File: config.mk
export PLATFORM = asap7
export DESIGN_NAME = bcd_timer_ctrl_flat
export DESIGN_NICKNAME = d
export VERILOG_FILES = /design/src/rtl/bcd_timer_ctrl_if.sv /design/src/rtl/bcd_timer_ctrl.sv /design/src/flat_wrapper.sv
export SDC_FILE = /design/constraint.sdc
export NUM_CORES = 1
export LEC_CHECK = 0
export BUFFER_PORTS_ARGS = -buffer_cell BUFx3_ASAP7_75t_R
export CAP_MARGIN = 20
export CORE_MARGIN = 1
export CORE_UTILIZATION = 55
export CORNER = BC
export DETAILED_ROUTE_END_ITERATION = 8
export GPL_ROUTABILITY_DRIVEN = 0
export PLACE_DENSITY = 0.87
export SLEW_MARGIN = 20
export SYNTH_ARGS = -nofsm -noshare
export SYNTH_HDL_FRONTEND = slang
export SYNTH_SLANG_ARGS = --single-unit
File: constraint.sdc
# times in ps, capacitances in fF
create_clock -name i_clk -period 512 [get_ports i_clk]
set_clock_uncertainty 5 [all_clocks]
set_input_delay 102.4 -clock i_clk [delete_from_list [all_inputs] [get_ports i_clk]]
set_output_delay 102.4 -clock i_clk [all_outputs]
set_load 5 [all_outputs]
File: src/rtl/bcd_timer_ctrl_if.sv
// ---------------------------------------------------------------------------
// bcd_timer_ctrl_if
// Groups the user command pulses, the counter feedback bus and the counter
// control outputs of the BCD timer controller into one bundle.
//   i_start / i_stop / i_reset : single-cycle command pulses
//   i_mode                     : 1 = stopwatch, 0 = countdown
//   i_preset[15:0]             : countdown start value, 4 BCD digits
//   i_cnt_val[15:0]            : current BCD value of the counter
//   o_cnt_clr, o_cnt_load[15:0], o_cnt_load_en, o_cnt_en, o_cnt_dir
//                              : counter control
//   o_running, o_done, o_err   : status
// Signal prefixes are from the controller's point of view.
// Modports: master = whoever drives the commands, slave = the controller.
// ---------------------------------------------------------------------------
interface bcd_timer_ctrl_if;
  logic        i_start;
  logic        i_stop;
  logic        i_reset;
  logic        i_mode;
  logic [15:0] i_preset;
  logic [15:0] i_cnt_val;
  logic        o_cnt_clr;
  logic [15:0] o_cnt_load;
  logic        o_cnt_load_en;
  logic        o_cnt_en;
  logic        o_cnt_dir;
  logic        o_running;
  logic        o_done;
  logic        o_err;

  modport master (
    output i_start, i_stop, i_reset, i_mode, i_preset, i_cnt_val,
    input  o_cnt_clr, o_cnt_load, o_cnt_load_en, o_cnt_en, o_cnt_dir,
           o_running, o_done, o_err
  );

  modport slave (
    input  i_start, i_stop, i_reset, i_mode, i_preset, i_cnt_val,
    output o_cnt_clr, o_cnt_load, o_cnt_load_en, o_cnt_en, o_cnt_dir,
           o_running, o_done, o_err
  );
endinterface

File: src/rtl/bcd_timer_ctrl.sv
// ---------------------------------------------------------------------------
// bcd_timer_ctrl
// Sequencing controller that turns a 4-digit BCD up/down counter into a
// countdown timer (mode 0, from a preset down to 0000) or a stopwatch
// (mode 1, from 0000 up to 9999). It generates clear/load/enable/direction
// for the counter, divides the clock into count ticks and stops the count at
// the terminal value so the counter never wraps.
// Ports:
//   i_clk    : system clock, rising edge
//   i_clr_n  : asynchronous active-low reset
//   io_bus   : bcd_timer_ctrl_if.slave (commands, counter value, counter
//              control and status outputs; all outputs are registered)
// Parameters:
//   TICK_DIV : clock cycles per count tick (>= 2)
//   PS_W     : prescaler width, 2**PS_W >= TICK_DIV
// ---------------------------------------------------------------------------
module bcd_timer_ctrl #(
  parameter int unsigned TICK_DIV = 4,
  parameter int unsigned PS_W     = 2
) (
  input  logic             i_clk,
  input  logic             i_clr_n,
  bcd_timer_ctrl_if.slave  io_bus
);

  typedef enum logic [2:0] {
    ST_INIT,
    ST_IDLE,
    ST_ARM,
    ST_RUN,
    ST_PAUSE,
    ST_DONE
  } state_t;

  localparam logic [PS_W-1:0] LP_PS_LAST = PS_W'(TICK_DIV - 1);

  state_t          r_state;
  logic [PS_W-1:0] r_ps;
  logic            r_mode;
  logic            r_cnt_clr;
  logic [15:0]     r_cnt_load;
  logic            r_cnt_load_en;
  logic            r_cnt_en;
  logic            r_running;
  logic            r_done;
  logic            r_err;

  logic            w_preset_ok;
  logic            w_terminal;

  // A countdown preset is usable only if every nibble is a decimal digit and
  // the value is not already at the terminal count.
  assign w_preset_ok = (io_bus.i_preset[15:12] <= 4'd9) &&
                       (io_bus.i_preset[11:8]  <= 4'd9) &&
                       (io_bus.i_preset[7:4]   <= 4'd9) &&
                       (io_bus.i_preset[3:0]   <= 4'd9) &&
                       (io_bus.i_preset != 16'h0000);

  assign w_terminal = r_mode ? (io_bus.i_cnt_val == 16'h9999)
                             : (io_bus.i_cnt_val == 16'h0000);

  // Main sequencer. Clear, load, enable and error are one-cycle pulses that
  // default low every cycle. RESET wins over everything, then STOP, then
  // START. The terminal check is skipped while an enable pulse is out,
  // because the counter value seen in that cycle is still the old one.
  // STOP in RUN freezes the prescaler, so a resume continues the partial
  // tick instead of restarting it.
  always_ff @(posedge i_clk or negedge i_clr_n) begin
    if (!i_clr_n) begin
      r_state       <= ST_INIT;
      r_ps          <= '0;
      r_mode        <= 1'b0;
      r_cnt_clr     <= 1'b1;
      r_cnt_load    <= 16'h0000;
      r_cnt_load_en <= 1'b0;
      r_cnt_en      <= 1'b0;
      r_running     <= 1'b0;
      r_done        <= 1'b0;
      r_err         <= 1'b0;
    end else begin
      r_cnt_clr     <= 1'b0;
      r_cnt_load_en <= 1'b0;
      r_cnt_en      <= 1'b0;
      r_err         <= 1'b0;
      if (io_bus.i_reset) begin
        r_cnt_clr <= 1'b1;
        r_ps      <= '0;
        r_state   <= ST_IDLE;
        r_running <= 1'b0;
        r_done    <= 1'b0;
      end else begin
        case (r_state)
          ST_INIT: begin
            r_state <= ST_IDLE;
          end
          ST_IDLE, ST_DONE: begin
            if (!io_bus.i_stop && io_bus.i_start) begin
              if (io_bus.i_mode) begin
                r_mode    <= 1'b1;
                r_cnt_clr <= 1'b1;
                r_state   <= ST_ARM;
                r_done    <= 1'b0;
              end else if (w_preset_ok) begin
                r_mode        <= 1'b0;
                r_cnt_load    <= io_bus.i_preset;
                r_cnt_load_en <= 1'b1;
                r_state       <= ST_ARM;
                r_done        <= 1'b0;
              end else begin
                r_err <= 1'b1;
              end
            end
          end
          ST_ARM: begin
            r_ps      <= '0;
            r_state   <= ST_RUN;
            r_running <= 1'b1;
          end
          ST_RUN: begin
            if (io_bus.i_stop) begin
              r_state   <= ST_PAUSE;
              r_running <= 1'b0;
            end else if (!r_cnt_en && w_terminal) begin
              r_state   <= ST_DONE;
              r_ps      <= '0;
              r_running <= 1'b0;
              r_done    <= 1'b1;
            end else if (r_ps == LP_PS_LAST) begin
              r_ps     <= '0;
              r_cnt_en <= 1'b1;
            end else begin
              r_ps <= r_ps + 1'b1;
            end
          end
          ST_PAUSE: begin
            if (!io_bus.i_stop && io_bus.i_start) begin
              r_state   <= ST_RUN;
              r_running <= 1'b1;
            end
          end
          default: begin
            r_state <= ST_IDLE;
          end
        endcase
      end
    end
  end

  assign io_bus.o_cnt_clr     = r_cnt_clr;
  assign io_bus.o_cnt_load    = r_cnt_load;
  assign io_bus.o_cnt_load_en = r_cnt_load_en;
  assign io_bus.o_cnt_en      = r_cnt_en;
  assign io_bus.o_cnt_dir     = r_mode;
  assign io_bus.o_running     = r_running;
  assign io_bus.o_done        = r_done;
  assign io_bus.o_err         = r_err;

endmodule

File: src/flat_wrapper.sv
// flat-port wrapper written by rule: the top's interface ports become plain ports
module bcd_timer_ctrl_flat 
#(
  parameter int unsigned TICK_DIV = 4,
  parameter int unsigned PS_W     = 2
)
  (i_clk, i_clr_n, io_bus_i_start, io_bus_i_stop, io_bus_i_reset, io_bus_i_mode, io_bus_i_preset, io_bus_i_cnt_val, io_bus_o_cnt_clr, io_bus_o_cnt_load, io_bus_o_cnt_load_en, io_bus_o_cnt_en, io_bus_o_cnt_dir, io_bus_o_running, io_bus_o_done, io_bus_o_err);
  bcd_timer_ctrl_if io_bus_i ();
  input  logic i_clk;
  input  logic i_clr_n;
  input wire logic [$bits(io_bus_i.i_start)-1:0] io_bus_i_start;
  input wire logic [$bits(io_bus_i.i_stop)-1:0] io_bus_i_stop;
  input wire logic [$bits(io_bus_i.i_reset)-1:0] io_bus_i_reset;
  input wire logic [$bits(io_bus_i.i_mode)-1:0] io_bus_i_mode;
  input wire logic [$bits(io_bus_i.i_preset)-1:0] io_bus_i_preset;
  input wire logic [$bits(io_bus_i.i_cnt_val)-1:0] io_bus_i_cnt_val;
  output wire logic [$bits(io_bus_i.o_cnt_clr)-1:0] io_bus_o_cnt_clr;
  output wire logic [$bits(io_bus_i.o_cnt_load)-1:0] io_bus_o_cnt_load;
  output wire logic [$bits(io_bus_i.o_cnt_load_en)-1:0] io_bus_o_cnt_load_en;
  output wire logic [$bits(io_bus_i.o_cnt_en)-1:0] io_bus_o_cnt_en;
  output wire logic [$bits(io_bus_i.o_cnt_dir)-1:0] io_bus_o_cnt_dir;
  output wire logic [$bits(io_bus_i.o_running)-1:0] io_bus_o_running;
  output wire logic [$bits(io_bus_i.o_done)-1:0] io_bus_o_done;
  output wire logic [$bits(io_bus_i.o_err)-1:0] io_bus_o_err;
  assign io_bus_i.i_start = io_bus_i_start;
  assign io_bus_i.i_stop = io_bus_i_stop;
  assign io_bus_i.i_reset = io_bus_i_reset;
  assign io_bus_i.i_mode = io_bus_i_mode;
  assign io_bus_i.i_preset = io_bus_i_preset;
  assign io_bus_i.i_cnt_val = io_bus_i_cnt_val;
  assign io_bus_o_cnt_clr = io_bus_i.o_cnt_clr;
  assign io_bus_o_cnt_load = io_bus_i.o_cnt_load;
  assign io_bus_o_cnt_load_en = io_bus_i.o_cnt_load_en;
  assign io_bus_o_cnt_en = io_bus_i.o_cnt_en;
  assign io_bus_o_cnt_dir = io_bus_i.o_cnt_dir;
  assign io_bus_o_running = io_bus_i.o_running;
  assign io_bus_o_done = io_bus_i.o_done;
  assign io_bus_o_err = io_bus_i.o_err;
  bcd_timer_ctrl #(.TICK_DIV(TICK_DIV), .PS_W(PS_W)) u_core (.i_clk(i_clk), .i_clr_n(i_clr_n), .io_bus(io_bus_i));
endmodule
# Word-level counts from Yosys, hierarchy flattened
# Cells that the tools add are included.
# Widths: inputs -> output; s select.
dict set report word_totals {
  register_bits 28
  latch_bits 0
  mem_bits_rw 0
  rom_bits 0
  input_bits 38
  out_inout_bits 23
  word_cells 97
  memories 0
}
dict set report classes {
  addsub 1
  mul 0
  div 0
  magnitude_cmp 4
  n_eq_ne 13
  n_shift 0
  muxes 46
  n_bitwise 2
  reduce_logical 21
}
# operator n
set op_table {}
lappend op_table {{$mux 1} 31}
lappend op_table {{$mux 3} 7}
lappend op_table {{$eq 16x16->1 const B} 1}
lappend op_table {{$le 4x4->1 const B} 4}
lappend op_table {{$logic_not 16->1} 1}
lappend op_table {{$reduce_bool 16->1} 1}
lappend op_table {{$pmux 3 s4} 1}
lappend op_table {{$reduce_and 5->1} 2}
lappend op_table {{$ne 3x2->1 const B} 3}
lappend op_table {{$mux 2} 4}
lappend op_table {{$ne 4x3->1 const B} 2}
lappend op_table {{$reduce_and 4->1} 2}
lappend op_table {{$eq 3x2->1 const B} 2}
lappend op_table {{$eq 3x3->1 const B} 2}
lappend op_table {{$logic_and 1x1->1} 6}
lappend op_table {{$reduce_bool 3->1} 2}
lappend op_table {{$pmux 2 s2} 1}
lappend op_table {{$reduce_bool 4->1} 1}
lappend op_table {{$eq 3x1->1 const B} 1}
lappend op_table {{$ne 3x3->1 const B} 1}
lappend op_table {{$pmux 1 s3} 1}
lappend op_table {{$reduce_and 3->1} 1}
lappend op_table {{$add 2x1->2 const B} 1}
lappend op_table {{$eq 2x2->1 const B} 1}
lappend op_table {{other kinds (6)} 8}

# Longest topological paths before layout
# Gate-level depths: netlist of the first run.
dict set report depth {
  ltp_word 10
  mapped_depth 7
  mapped_depth_nobuf 6
}

# Worst setup path after synthesis of the first run
# No wires, ideal clock.
dict set report synth_path {
  kind {input -> register}
  from {in io_bus_i_reset}
  to {reg u_core.r_cnt_load[15], in the netlist u_core.io_bus.o_cnt_load[15]}
  setup_time_ps 14.7
  t_arrival_ps 246.0
  required_ps 492.3
  setup_slack_ps 246.3
  cell_stages 7
  n_path_buf 2
  cell_sequence {BUFx2 > OR3x1 > OR2x2 > OR3x2 > INVx3 > BUFx4f > AO21x1}
}
dict set report synth_via {
  elab_chain_cells 2
}
# element line_no
set synth_lines {}
lappend synth_lines {{from (decl)} flat_wrapper.sv:13} ;# input wire logic [$bits(io_bus_i.i_reset)-1:0] io_bus_i_reset;
lappend synth_lines {{$not 1->1 (no source line)} --}
lappend synth_lines {{$reduce_and 5->1 (no source line)} --}
lappend synth_lines {{to (signal assigned)} bcd_timer_ctrl.sv:105} ;# r_cnt_load <= io_bus.i_preset;
lappend synth_lines {{to (decl)} bcd_timer_ctrl.sv:41} ;# logic [15:0] r_cnt_load;
# Every way passes these cells.
# A chain may end at the register's enable or synchronous reset.

# Worst setup path after layout of the first run
dict set report layout_path {
  from {in io_bus_i_preset[6]}
  to {reg u_core.r_cnt_load[9], in the netlist u_core.io_bus.o_cnt_load[9]}
}
dict set report layout_via {
  elab_chain_cells 5
  elab_cells_between_ends 6
  cone_classes {order compare (1); reduce/logical (5)}
}
# element line_no
set layout_lines {}
lappend layout_lines {{from (decl)} flat_wrapper.sv:15} ;# input wire logic [$bits(io_bus_i.i_preset)-1:0] io_bus_i_preset;
lappend layout_lines {{$le 4x4->1} bcd_timer_ctrl.sv:55} ;# (io_bus.i_preset[7:4] <= 4'd9) &&
lappend layout_lines {{$logic_and 1x1->1} bcd_timer_ctrl.sv:54} ;# (io_bus.i_preset[11:8] <= 4'd9) &&
lappend layout_lines {{$logic_and 1x1->1} bcd_timer_ctrl.sv:55}
lappend layout_lines {{$logic_and 1x1->1 (*)} bcd_timer_ctrl.sv:56} ;# (io_bus.i_preset[3:0] <= 4'd9) &&
lappend layout_lines {{$reduce_and 5->1 (no source line) (*)} --}
# Every way passes the cells marked *; elsewhere a longest branch is shown, timed or not.

==> reports/metrics.csv, run 1 <==
stage;metric;value;unit
run_status;status;completed;
power_and_ir_drop;sw frac;40.42;%
yosys;Yosys warnings;1;
yosys;ys flop type;DFFASRHQNx1;
finish;share of layout cells above drive strength 1;39.22;%
worst_setup_path;Setup CP Type;input pin to register;
timing;endpoints failing setup;0;
power_and_ir_drop;Net Switching;0.1174;mW
floorplan;Ports;61;
worst_setup_path;crit path capture type;register;
clock_network;Max clock buf depth;2;
clock_network;CTS root buffer;BUFx2;
clock_network;# clock sinks;28;
run;maxcap violations;0;
timing;min Tclk post-route;249.1;ps
placed_design;Port Buf Inserts;60;
power_and_ir_drop;VDD IR max;2.977;mV
clock_network;worst skew pair latency;39;ps
drt;drt first pass iters;3;
worst_setup_path;reg2reg setup slack;273;ps
worst_setup_path;Worst Path Buf+Inv;2;
worst_setup_path;worst r2r src;u_core.r_state[1];
yosys;sequential element share of the synthesized area;47.64;%
worst_setup_path;critical path fanouts, max;17;
worst_setup_path;Critical Path Source Type;input pin;
yosys;most instantiated cells after synthesis;INVx1 (33), DFFASRHQNx1 (28), AO21x1 (25);
finish;diode count;0;
yosys;Post-Synthesis Cells;168;
timing;fin crit share;48.65;%
worst_setup_path;CP Cell Sequence;BUFx3 -> OA21x2 -> OR4x1 -> AO21x2 -> OR3x2 -> INVx3 -> AO21x1;
finish;Fillers;212;
yosys;area share of the largest cell type after synthesis;47.64;%
global_route;global route overflow;0;
worst_setup_path;slowest stage cell on the critical path;OR3x2;
timing;Worst Tran Pin Value;61.14;ps
timing;f_max;4015;MHz
yosys;Synth area leader;DFFASRHQNx1;
drt;routed wl M3;190;um
clock_network;Reg clk slew, reported paths;34;ps
worst_setup_path;Critical Path RT;533;ps
timing;Slew Limit Fails;0;
yosys;ys async rst share;100.0;%
clock_network;post-CTS sizing;0;
floorplan;Die ar.;69.96;um^2
yosys;syn_area_per_cell;0.1326;um^2
drt;initial DRC count;18;
yosys;synthesis-stage register bit count;28;
worst_hold_path;WHS Endpoint;u_core.io_bus.o_done;
worst_hold_path;Hold Crit Start;u_core.io_bus.o_done;
clock_network;CTS Buf Count;3;
power_and_ir_drop;Clk network pwr share;11.8;%
floorplan;Die Y;8.364;um
timing;Final Hold Viols;0;
finish;Total Nets Final;294;
timing;worst rel slew slack;80.89;%
drt;wire per inst;1.409;um
worst_hold_path;Worst Hold Depth;1;
worst_hold_path;min-delay worst type;register to register;
clock_network;CTS tree;done;
clock_network;H-tree depth;1;
drt;M4 WL;47;um
drt;Total Routed Length;424;um
global_route;first-pass GRT wire length;717;um
floorplan;Row Count;23;
worst_setup_path;Crit Reg-Reg Endpoint;u_core.io_bus.o_cnt_load[9];
clock_network;Post-CTS Repair Setup Buffers;0;
drt;DRT antenna net count;0;
yosys;Synth area leaders;DFFASRHQNx1 (48%), AO21x1 (9.8%), AND2x2 (6.7%), INVx1 (6.5%), OA21x2 (4.1%);
power_and_ir_drop;Int Power;0.1730;mW
finish;Final Util;76.44;%
drt;wl on M2;149;um
yosys;most common cell in the synthesized netlist;INVx1;
drt;via density per instance;5.754;
global_route;largest net degree at the start of global routing;29;
floorplan;initial core utilization;56.78;%
timing;setup TNS;0;ps
finish;area of the multi-input gates;9.754;um^2
worst_setup_path;Worst Path Arrival;270;ps
drt;vias;1732;
finish;FF+latch area;10.61;um^2
finish;Area Growth Syn to Fin;34.62;%
timing;RSZ-0062 raised after global routing;no;
floorplan;die extent in x;8.364;um
global_route;GRT Util Overall;7.964;%
worst_setup_path;R2R depth;6;
yosys;Yosys cell types;25;
power_and_ir_drop;sequential share of power;35.8;%
yosys;mapped cell area;22.28;um^2
global_route;number of global-route vias before repair;1754;
clock_network;CTS Hold Buffers Added;0;
worst_setup_path;CP delay by family, top;simple AND/OR/NAND/NOR gates;
power_and_ir_drop;P per Cell Area;9682;nW/um^2
worst_setup_path;slowest cell delay on critical path;43;ps
floorplan;core area;39.23;um^2
placed_design;DP HPWL;347.4;um
power_and_ir_drop;Comb power frac;52.4;%
drt;# DRC;0;
power_and_ir_drop;Lkg Pwr;15.72;nW
[through the flow]
step	power [mW]	instances	setup slack (ps)	instance area, um^2	hold slack [ps]
2_1_floorplan	0.2167	195	246.3	23.46	33.12
3_3_place_gp	0.2579	297	225.1	29.70	34.40
3_5_place_dp	0.2586	297	223.8	29.70	34.62
4_1_cts	0.2917	301	263.6	29.99	35.30
5_1_grt	0.3011	301	260.2	29.99	37.03
6_report	0.2904	301	262.9	29.99	34.95
[metal layers]
metal | track usage (%) | vias to the layer above | share of wire (%)
M7 | 0 | - | 0
M6 | 0 | 0 | 0
M5 | 4.828 | 0 | 8.5
M4 | 2.783 | 40 | 11
M3 | 14.96 | 118 | 45
M2 | 17.05 | 870 | 35
M1 | - | 704 | -
[worst max path at each step]
stage / start / end / slack [ps] / cells past startpoint
2_1_floorplan: io_bus_i_reset / u_core.io_bus.o_cnt_load[15] / 246 / 7
3_5_place_dp: io_bus_i_preset[5] / u_core.io_bus.o_cnt_load[9] / 224 / 7
6_report: io_bus_i_preset[6] / u_core.io_bus.o_cnt_load[9] / 263 / 7
4_1_cts: io_bus_i_preset[5] / u_core.io_bus.o_cnt_load[10] / 264 / 7
3_3_place_gp: io_bus_i_preset[6] / u_core.io_bus.o_cnt_load[4] / 225 / 7
5_1_grt: io_bus_i_preset[6] / u_core.io_bus.o_cnt_load[9] / 260 / 7
[layout make-up]
class	instances	area share, %
flip-flops and latches	28	35.39
multi-input cells	101	32.52
repair buffers	60	17.50
inverters	34	5.056
well taps	46	4.473
tie cells	28	4.084
clock buffers	3	0.7292
clock inverters	1	0.2431
[sequential cells by signal (all words and copies together) (netlist names)]
signal,cells
u_core.io_bus.o_err,1
u_core.io_bus.o_done,1
u_core.io_bus.o_cnt_load_en,1
u_core.io_bus.o_cnt_clr,1
u_core.io_bus.o_cnt_load,16
u_core.r_state,3
u_core.io_bus.o_cnt_en,1
u_core.io_bus.o_running,1
u_core.r_ps,2
u_core.io_bus.o_cnt_dir,1
[placed cells by master, fill, tap and decap left out]
| cell type | netlist | routed |
|---|---|---|
| INVx3 | 1 | 2 |
| OA31x2 | 1 | 1 |
| AO21x2 | 1 | 1 |
| BUFx2 | 2 | 3 |
| NOR2x1 | 5 | 5 |
| BUFx3 | 1 | 60 |
| OA21x2 | 9 | 9 |
| AOI211x1 | 1 | 1 |
| AND3x1 | 4 | 4 |
| DFFASRHQNx1 | 28 | 28 |
| AO21x1 | 25 | 25 |
| INVx1 | 33 | 33 |
| OA211x2 | 3 | 3 |
| TIEHIx1 | 1 | 28 |
| OR3x1 | 4 | 4 |
| AND2x2 | 17 | 17 |
| OAI21x1 | 3 | 3 |
| NAND2x1 | 4 | 4 |
| AO32x1 | 1 | 1 |
| AND4x1 | 6 | 6 |
| AOI21x1 | 4 | 4 |
| OR2x2 | 3 | 3 |
| OR3x2 | 1 | 1 |
| OR4x1 | 9 | 9 |
[power groups by stage]
stage	Sequential [mW]	Clock [mW]	Combinational, mW
6_report	0.104	0.0342	0.152
5_1_grt	0.105	0.0373	0.159
4_1_cts	0.104	0.0348	0.153
3_5_place_dp	0.106	0	0.152
3_3_place_gp	0.106	0	0.152
2_1_floorplan	0.102	0	0.114
[cell families (layout without fill, tap and decap cells)]
kind of cell           count (synthesis)  count (layout)  share of synthesized area [%]
and+or+nand+nor                       53              53                          21.86
other                                  1              28                         0.1963
DFF                                   28              28                          47.64
AOI/OAI and AO/OA                     48              48                          21.92
buffers and inverters                 38              98                          8.377
Power figures use the tool's default switching activity.
==> inputs of run 2 (changes only) <==
ABC_AREA = 1   (was default)
CORE_UTILIZATION = 47   (was 55)
PLACE_DENSITY = 0.77   (was 0.87)
clock period = 227 ps   (was 512 ps; I/O delays follow)
==> reports/metrics.csv, run 2 <==
stage;metric;value;unit
finish;leading cell type in the layout, fill and taps excluded;BUFx3;
yosys;Synth area leaders;DFFASRHQNx1 (42%), NOR2x1 (12%), INVx1 (7.9%), AO21x1 (4.5%), NAND2x1 (4.5%);
yosys;Synth area leader;DFFASRHQNx1;
timing;Worst Tran Pin Value;67.63;ps
timing;Final Hold Viols;0;
drt;DRT antenna net count;0;
timing;Slew Limit Fails;0;
floorplan;Die Y;9.342;um
yosys;XOR/XNOR share of the synthesized area;0.6329;%
finish;max FFs per register;16;
worst_setup_path;critical path fanouts, max;24;
drt;drt first pass iters;3;
power_and_ir_drop;Lkg Pwr;17.24;nW
yosys;Yosys warnings;1;
global_route;number of global-route vias before repair;1882;
finish;Total Nets Final;330;
clock_network;CTS tree;done;
worst_setup_path;R2R depth;7;
timing;RSZ-0062 raised after global routing;no;
floorplan;Die ar.;87.27;um^2
worst_hold_path;Worst Hold Depth;2;
worst_hold_path;Hold Crit Start;io_bus_i_preset[13];
clock_network;CTS root buffer;BUFx2;
drt;via density per instance;5.499;
power_and_ir_drop;Clk network pwr share;10.8;%
worst_hold_path;min-delay worst type;input pin to register;
yosys;area share of the largest cell type after synthesis;41.89;%
drt;# DRC;0;
yosys;ys flop type;DFFASRHQNx1;
run_status;status;completed;
yosys;most instantiated cells after synthesis;INVx1 (46), NOR2x1 (34), DFFASRHQNx1 (28);
yosys;post-synthesis simple-gate area fraction;28.94;%
power_and_ir_drop;sw frac;42.93;%
yosys;syn_area_per_cell;0.1254;um^2
floorplan;core area;51.18;um^2
power_and_ir_drop;Comb power frac;55.0;%
timing;endpoints failing setup;0;
yosys;main combinational cell family by area after synthesis;simple AND/OR/NAND/NOR gates;
yosys;most common cell in the synthesized netlist;INVx1;
finish;Final Util;64.79;%
yosys;ys async rst share;100.0;%
clock_network;Post-CTS Repair Setup Buffers;0;
yosys;area fraction in compound gates after synthesis;17.32;%
finish;Finished Layout Cells;343;
drt;vias;1886;
timing;f_max;4634;MHz
clock_network;Reg clk slew, reported paths;35;ps
power_and_ir_drop;sequential share of power;34.2;%
power_and_ir_drop;Net Switching;0.3071;mW
placed_design;DP HPWL;391;um
floorplan;Row Count;26;
power_and_ir_drop;P per Cell Area;21580;nW/um^2
global_route;M2 Use GR;15.11;%
global_route;Most Used Layer, Global Route;M2;
global_route;largest net degree at the start of global routing;29;
worst_setup_path;Worst Path Arrival;237;ps
global_route;M4 Track Usage GR;1.782;%
global_route;global route overflow;0;
yosys;synthesis-stage register bit count;28;
yosys;fraction of the mapped netlist area in adder cells;0;%
drt;Total Routed Length;458;um
placed_design;Port Buf Inserts;60;
run;maxcap violations;0;
floorplan;initial core utilization;49.52;%
worst_setup_path;Critical Path RT;249;ps
global_route;M3 Use GR;11.88;%
worst_setup_path;Setup CP Type;register to register;
timing;min Tclk post-route;215.8;ps
finish;Area Growth Syn to Fin;30.84;%
worst_setup_path;Crit Reg-Reg Endpoint;u_core.io_bus.o_cnt_load[4];
power_and_ir_drop;VDD IR max;3.624;mV
worst_setup_path;worst r2r src;u_core.r_state[1];
timing;setup TNS;0;ps
finish;Fillers;289;
floorplan;Ports;61;
yosys;sequential element share of the synthesized area;41.89;%
worst_setup_path;Critical Path Source Type;register;
timing;fin crit share;95.06;%
clock_network;Max clock buf depth;2;
placed_design;placed cell count;338;
global_route;first-pass GRT wire length;768;um
worst_setup_path;crit path capture type;register;
floorplan;die extent in x;9.342;um
finish;diode count;0;
drt;initial DRC count;16;
timing;hold_ws;11.20;ps
finish;share of layout cells above drive strength 1;32.65;%
worst_hold_path;WHS Endpoint;u_core.io_bus.o_cnt_load[13];
yosys;Post-Synthesis Cells;202;
clock_network;# clock sinks;28;
global_route;GRT Util Overall;6.750;%
timing;worst rel slew slack;78.87;%
worst_setup_path;reg2reg setup slack;11;ps
drt;wire per inst;1.335;um
yosys;mapped cell area;25.34;um^2
clock_network;worst skew pair latency;38;ps
power_and_ir_drop;Int Power;0.4083;mW
clock_network;H-tree depth;1;
yosys;Yosys cell types;29;
finish;most frequent cells in the layout;BUFx3 (61), INVx1 (46), NOR2x1 (34), DFFASRHQNx1 (28), TIEHIx1 (28);
clock_network;CTS Buf Count;3;
==> run 2: changes by cell type in the layout (fill, tap and decap cells not counted), moves of 3 or more <==
cell,change
NOR2x1,+29
AND2x2,-5
OAI21x1,+5
OR4x1,-8
AO21x2,+5
AND3x1,+5
NAND2x1,+9
OA21x2,-8
AO21x1,-12
AOI21x1,+3
OR3x1,-4
INVx1,+13
AND4x1,-3
==> run 2: critical path, cell delays in order, from the launching register on <==
cell         delay [ps]
DFFASRHQNx1          55
INVx1                17
NOR2x1               12
INVx1                11
OR4x1                30
OR2x6                32
INVx2                20
AO21x2               19
==> run 2: cells by family (layout without fill, tap and decap cells) <==
logic type,count (synthesis),after routing
xor+xnor,1,1
buf+inv,53,115
compound gates,40,40
other cells,1,28
flops,28,28
simple gates,79,79
==> run 2: repair_timing <==
| action | 4_1_cts | 5_1_grt |
|---|---|---|
| resized for setup | 0 | 0 |
| endpoints found under the hold margin | 0 | 3 |
| hold buffers | 0 | 1 |
==> run 2: final cells by class <==
type / count / area (um^2) / area share [%]
multi-input combinational: 120 / 11.88 / 35.84
sequential: 28 / 10.61 / 32.01
timing repair buffer: 62 / 5.409 / 16.31
inverter: 49 / 2.216 / 6.684
tap: 52 / 1.516 / 4.573
tie: 28 / 1.225 / 3.694
clock buffer: 3 / 0.2187 / 0.6596
clock inverter: 1 / 0.07290 / 0.2199
==> run 2: power by group through the flow <==
stage,logic (mW),registers [mW],clock network [mW]
floorplan,0.295,0.246,0
CTS,0.395,0.245,0.0797
global placement,0.393,0.249,0
finish,0.393,0.244,0.0776
detailed placement,0.394,0.250,0
global route,0.410,0.248,0.0849
==> run 2: through the flow <==
stage / cell area, um^2 / power (mW) / setup WS [ps]
2_1_floorplan: 26.52 / 0.5405 / 21.69
3_3_place_gp: 32.79 / 0.6419 / 11.54
3_5_place_dp: 32.79 / 0.6435 / 9.219
4_1_cts: 33.08 / 0.7195 / 12.52
5_1_grt: 33.15 / 0.7431 / 6.104
6_report: 33.15 / 0.7154 / 11.20
==> run 2: worst max-delay path by stage <==
stage,depth (start not counted),startpoint,to
5_1_grt,7,u_core.r_state[1],u_core.io_bus.o_cnt_load[4]
4_1_cts,7,u_core.r_state[1],u_core.io_bus.o_cnt_load[4]
6_report,7,u_core.r_state[1],u_core.io_bus.o_cnt_load[4]
2_1_floorplan,8,u_core.r_state[2],u_core.r_ps[1]
3_5_place_dp,8,io_bus_i_stop,u_core.io_bus.o_cnt_load[1]
3_3_place_gp,8,io_bus_i_stop,u_core.io_bus.o_cnt_load[1]
==> run 2: routing by layer <==
layer / wire length, um / vias up
M1: - / 766
M2: 177 / 969
M3: 196 / 107
M4: 40 / 44
M5: 43 / 0
M6: 0 / 0
M7: 0 / -
==> inputs of run 3 (changes only) <==
ABC_AREA = default   (was 1)
CORE_UTILIZATION = 46   (was 47)
PLACE_DENSITY = 0.78   (was 0.77)
==> reports/metrics.csv, run 3 (synthesis results as in run 1) <==
stage;metric;value;unit
global_route;largest net degree at the start of global routing;29;
power_and_ir_drop;sequential share of power;33.8;%
floorplan;Die ar.;80.26;um^2
drt;# DRC;0;
run_status;status;completed;
clock_network;Max clock buf depth;2;
clock_network;post-CTS sizing;0;
timing;endpoints failing setup;0;
worst_setup_path;Worst Path Arrival;234;ps
drt;via density per instance;5.839;
global_route;first-pass GRT wire length;758;um
timing;Final Hold Viols;0;
finish;leading cell type in the layout, fill and taps excluded;BUFx3;
worst_setup_path;Critical Path RT;248;ps
run;maxcap violations;0;
global_route;global route overflow;0;
clock_network;H-tree depth;1;
finish;Area Growth Syn to Fin;37.11;%
placed_design;pre-CTS WS;6.782;ps
power_and_ir_drop;Net Switching;0.2700;mW
timing;fin crit share;94.06;%
clock_network;CTS root buffer;BUFx2;
worst_setup_path;critical path fanouts, max;17;
floorplan;core area;46.66;um^2
clock_network;CTS Hold Buffers Added;0;
worst_setup_path;R2R depth;6;
finish;max FFs per register;16;
timing;Worst Tran Pin Value;65.90;ps
worst_hold_path;min-delay worst type;input pin to async pin;
clock_network;CTS Buf Count;3;
finish;Final Util;65.47;%
worst_setup_path;Crit Reg-Reg Endpoint;u_core.io_bus.o_cnt_load[3];
global_route;GRT Util Overall;7.447;%
floorplan;die extent in x;8.959;um
power_and_ir_drop;Clk network pwr share;11.6;%
power_and_ir_drop;Comb power frac;54.6;%
worst_setup_path;crit path capture type;register;
drt;initial DRC count;35;
power_and_ir_drop;Lkg Pwr;16.22;nW
floorplan;Row Count;25;
floorplan;initial core utilization;47.75;%
placed_design;DP HPWL;382.9;um
power_and_ir_drop;P per Cell Area;21890;nW/um^2
timing;final worst slack;13.47;ps
drt;wire per inst;1.506;um
timing;setup TNS;0;ps
clock_network;Post-CTS Repair Setup Buffers;0;
worst_setup_path;reg2reg setup slack;13;ps
floorplan;Die Y;8.959;um
drt;DRT antenna net count;0;
timing;worst rel slew slack;79.40;%
clock_network;# clock sinks;28;
timing;RSZ-0062 raised after global routing;no;
finish;Total Nets Final;299;
timing;min Tclk post-route;213.5;ps
drt;drt first pass iters;2;
worst_setup_path;Critical Path Source Type;register;
drt;Total Routed Length;467;um
timing;Slew Limit Fails;0;
finish;share of layout cells above drive strength 1;40.38;%
worst_setup_path;worst r2r src;u_core.r_state[1];
power_and_ir_drop;VDD IR max;3.645;mV
power_and_ir_drop;sw frac;40.39;%
timing;f_max;4683;MHz
global_route;number of global-route vias before repair;1772;
clock_network;Reg clk slew, reported paths;34;ps
drt;vias;1810;
finish;most frequent cells in the layout;BUFx3 (65), INVx1 (33), DFFASRHQNx1 (28), TIEHIx1 (28), AO21x1 (25);
placed_design;Port Buf Inserts;60;
power_and_ir_drop;Int Power;0.3985;mW
finish;diode count;0;
worst_setup_path;Setup CP Type;register to register;
clock_network;worst skew pair latency;38;ps
clock_network;CTS tree;done;
floorplan;Ports;61;
==> run 3: area by class of cell <==
cell class	instances	area, um^2
Tap cell	50	1.458
Clock inverter	1	0.07290
Sequential cell	28	10.61
Inverter	34	1.516
Clock buffer	3	0.2187
Multi-Input combinational cell	101	9.754
Timing Repair Buffer	65	5.686
Tie cell	28	1.225
Fill cell	271	16.11
==> run 3: metrics by stage <==
| stage | area, um^2 | total power, mW | std cells | hold WS, ps |
|---|---|---|---|---|
| 2_1_floorplan | 23.46 | 0.4888 | 195 | 14.61 |
| 3_3_place_gp | 30.25 | 0.5939 | 306 | 34.58 |
| 3_5_place_dp | 30.25 | 0.5961 | 306 | 35.60 |
| 4_1_cts | 30.55 | 0.6723 | 310 | 2.848 |
| 5_1_grt | 30.55 | 0.6910 | 310 | 1.489 |
| 6_report | 30.55 | 0.6685 | 310 | 1.770 |
==> run 3: worst max path at each step <==
stage                       start                            to  slack [ps]  cells after the start
6_report        u_core.r_state[1]   u_core.io_bus.o_cnt_load[3]          13                      6
4_1_cts         u_core.r_state[1]   u_core.io_bus.o_cnt_load[3]          17                      7
3_3_place_gp   io_bus_i_preset[5]   u_core.io_bus.o_cnt_load[4]           9                      8
3_5_place_dp   io_bus_i_preset[5]   u_core.io_bus.o_cnt_load[3]           7                      8
2_1_floorplan   u_core.r_state[1]  u_core.io_bus.o_cnt_load[15]          12                      7
5_1_grt         u_core.r_state[1]   u_core.io_bus.o_cnt_load[3]           9                      6
==> run 3: metal layers <==
| layer | vias up | global-route usage [%] | share of wire, % | wire, um |
|---|---|---|---|---|
| M7 | - | 0 | 0 | 0 |
| M4 | 39 | 2.099 | 12 | 56 |
| M3 | 125 | 14.04 | 46 | 216 |
| M1 | 714 | - | - | - |
| M2 | 932 | 16.18 | 34 | 157 |
| M5 | 0 | 4.396 | 8.1 | 38 |
| M6 | 0 | 0 | 0 | 0 |
==> run 3: power by group through the flow <==
stage	Combinational, mW	Clock (mW)	Sequential [mW]
floorplan	0.258	0	0.231
global placement	0.364	0	0.230
detailed placement	0.365	0	0.231
CTS	0.366	0.0798	0.226
global route	0.380	0.0825	0.228
finish	0.365	0.0777	0.226
==> run 3: critical path: stages, from the launching register on <==
cell	delay (ps)
DFFASRHQNx1	48
INVx1	14
OR3x1	29
OR2x2	22
OR3x2	38
INVx3	22
AO21x1	19
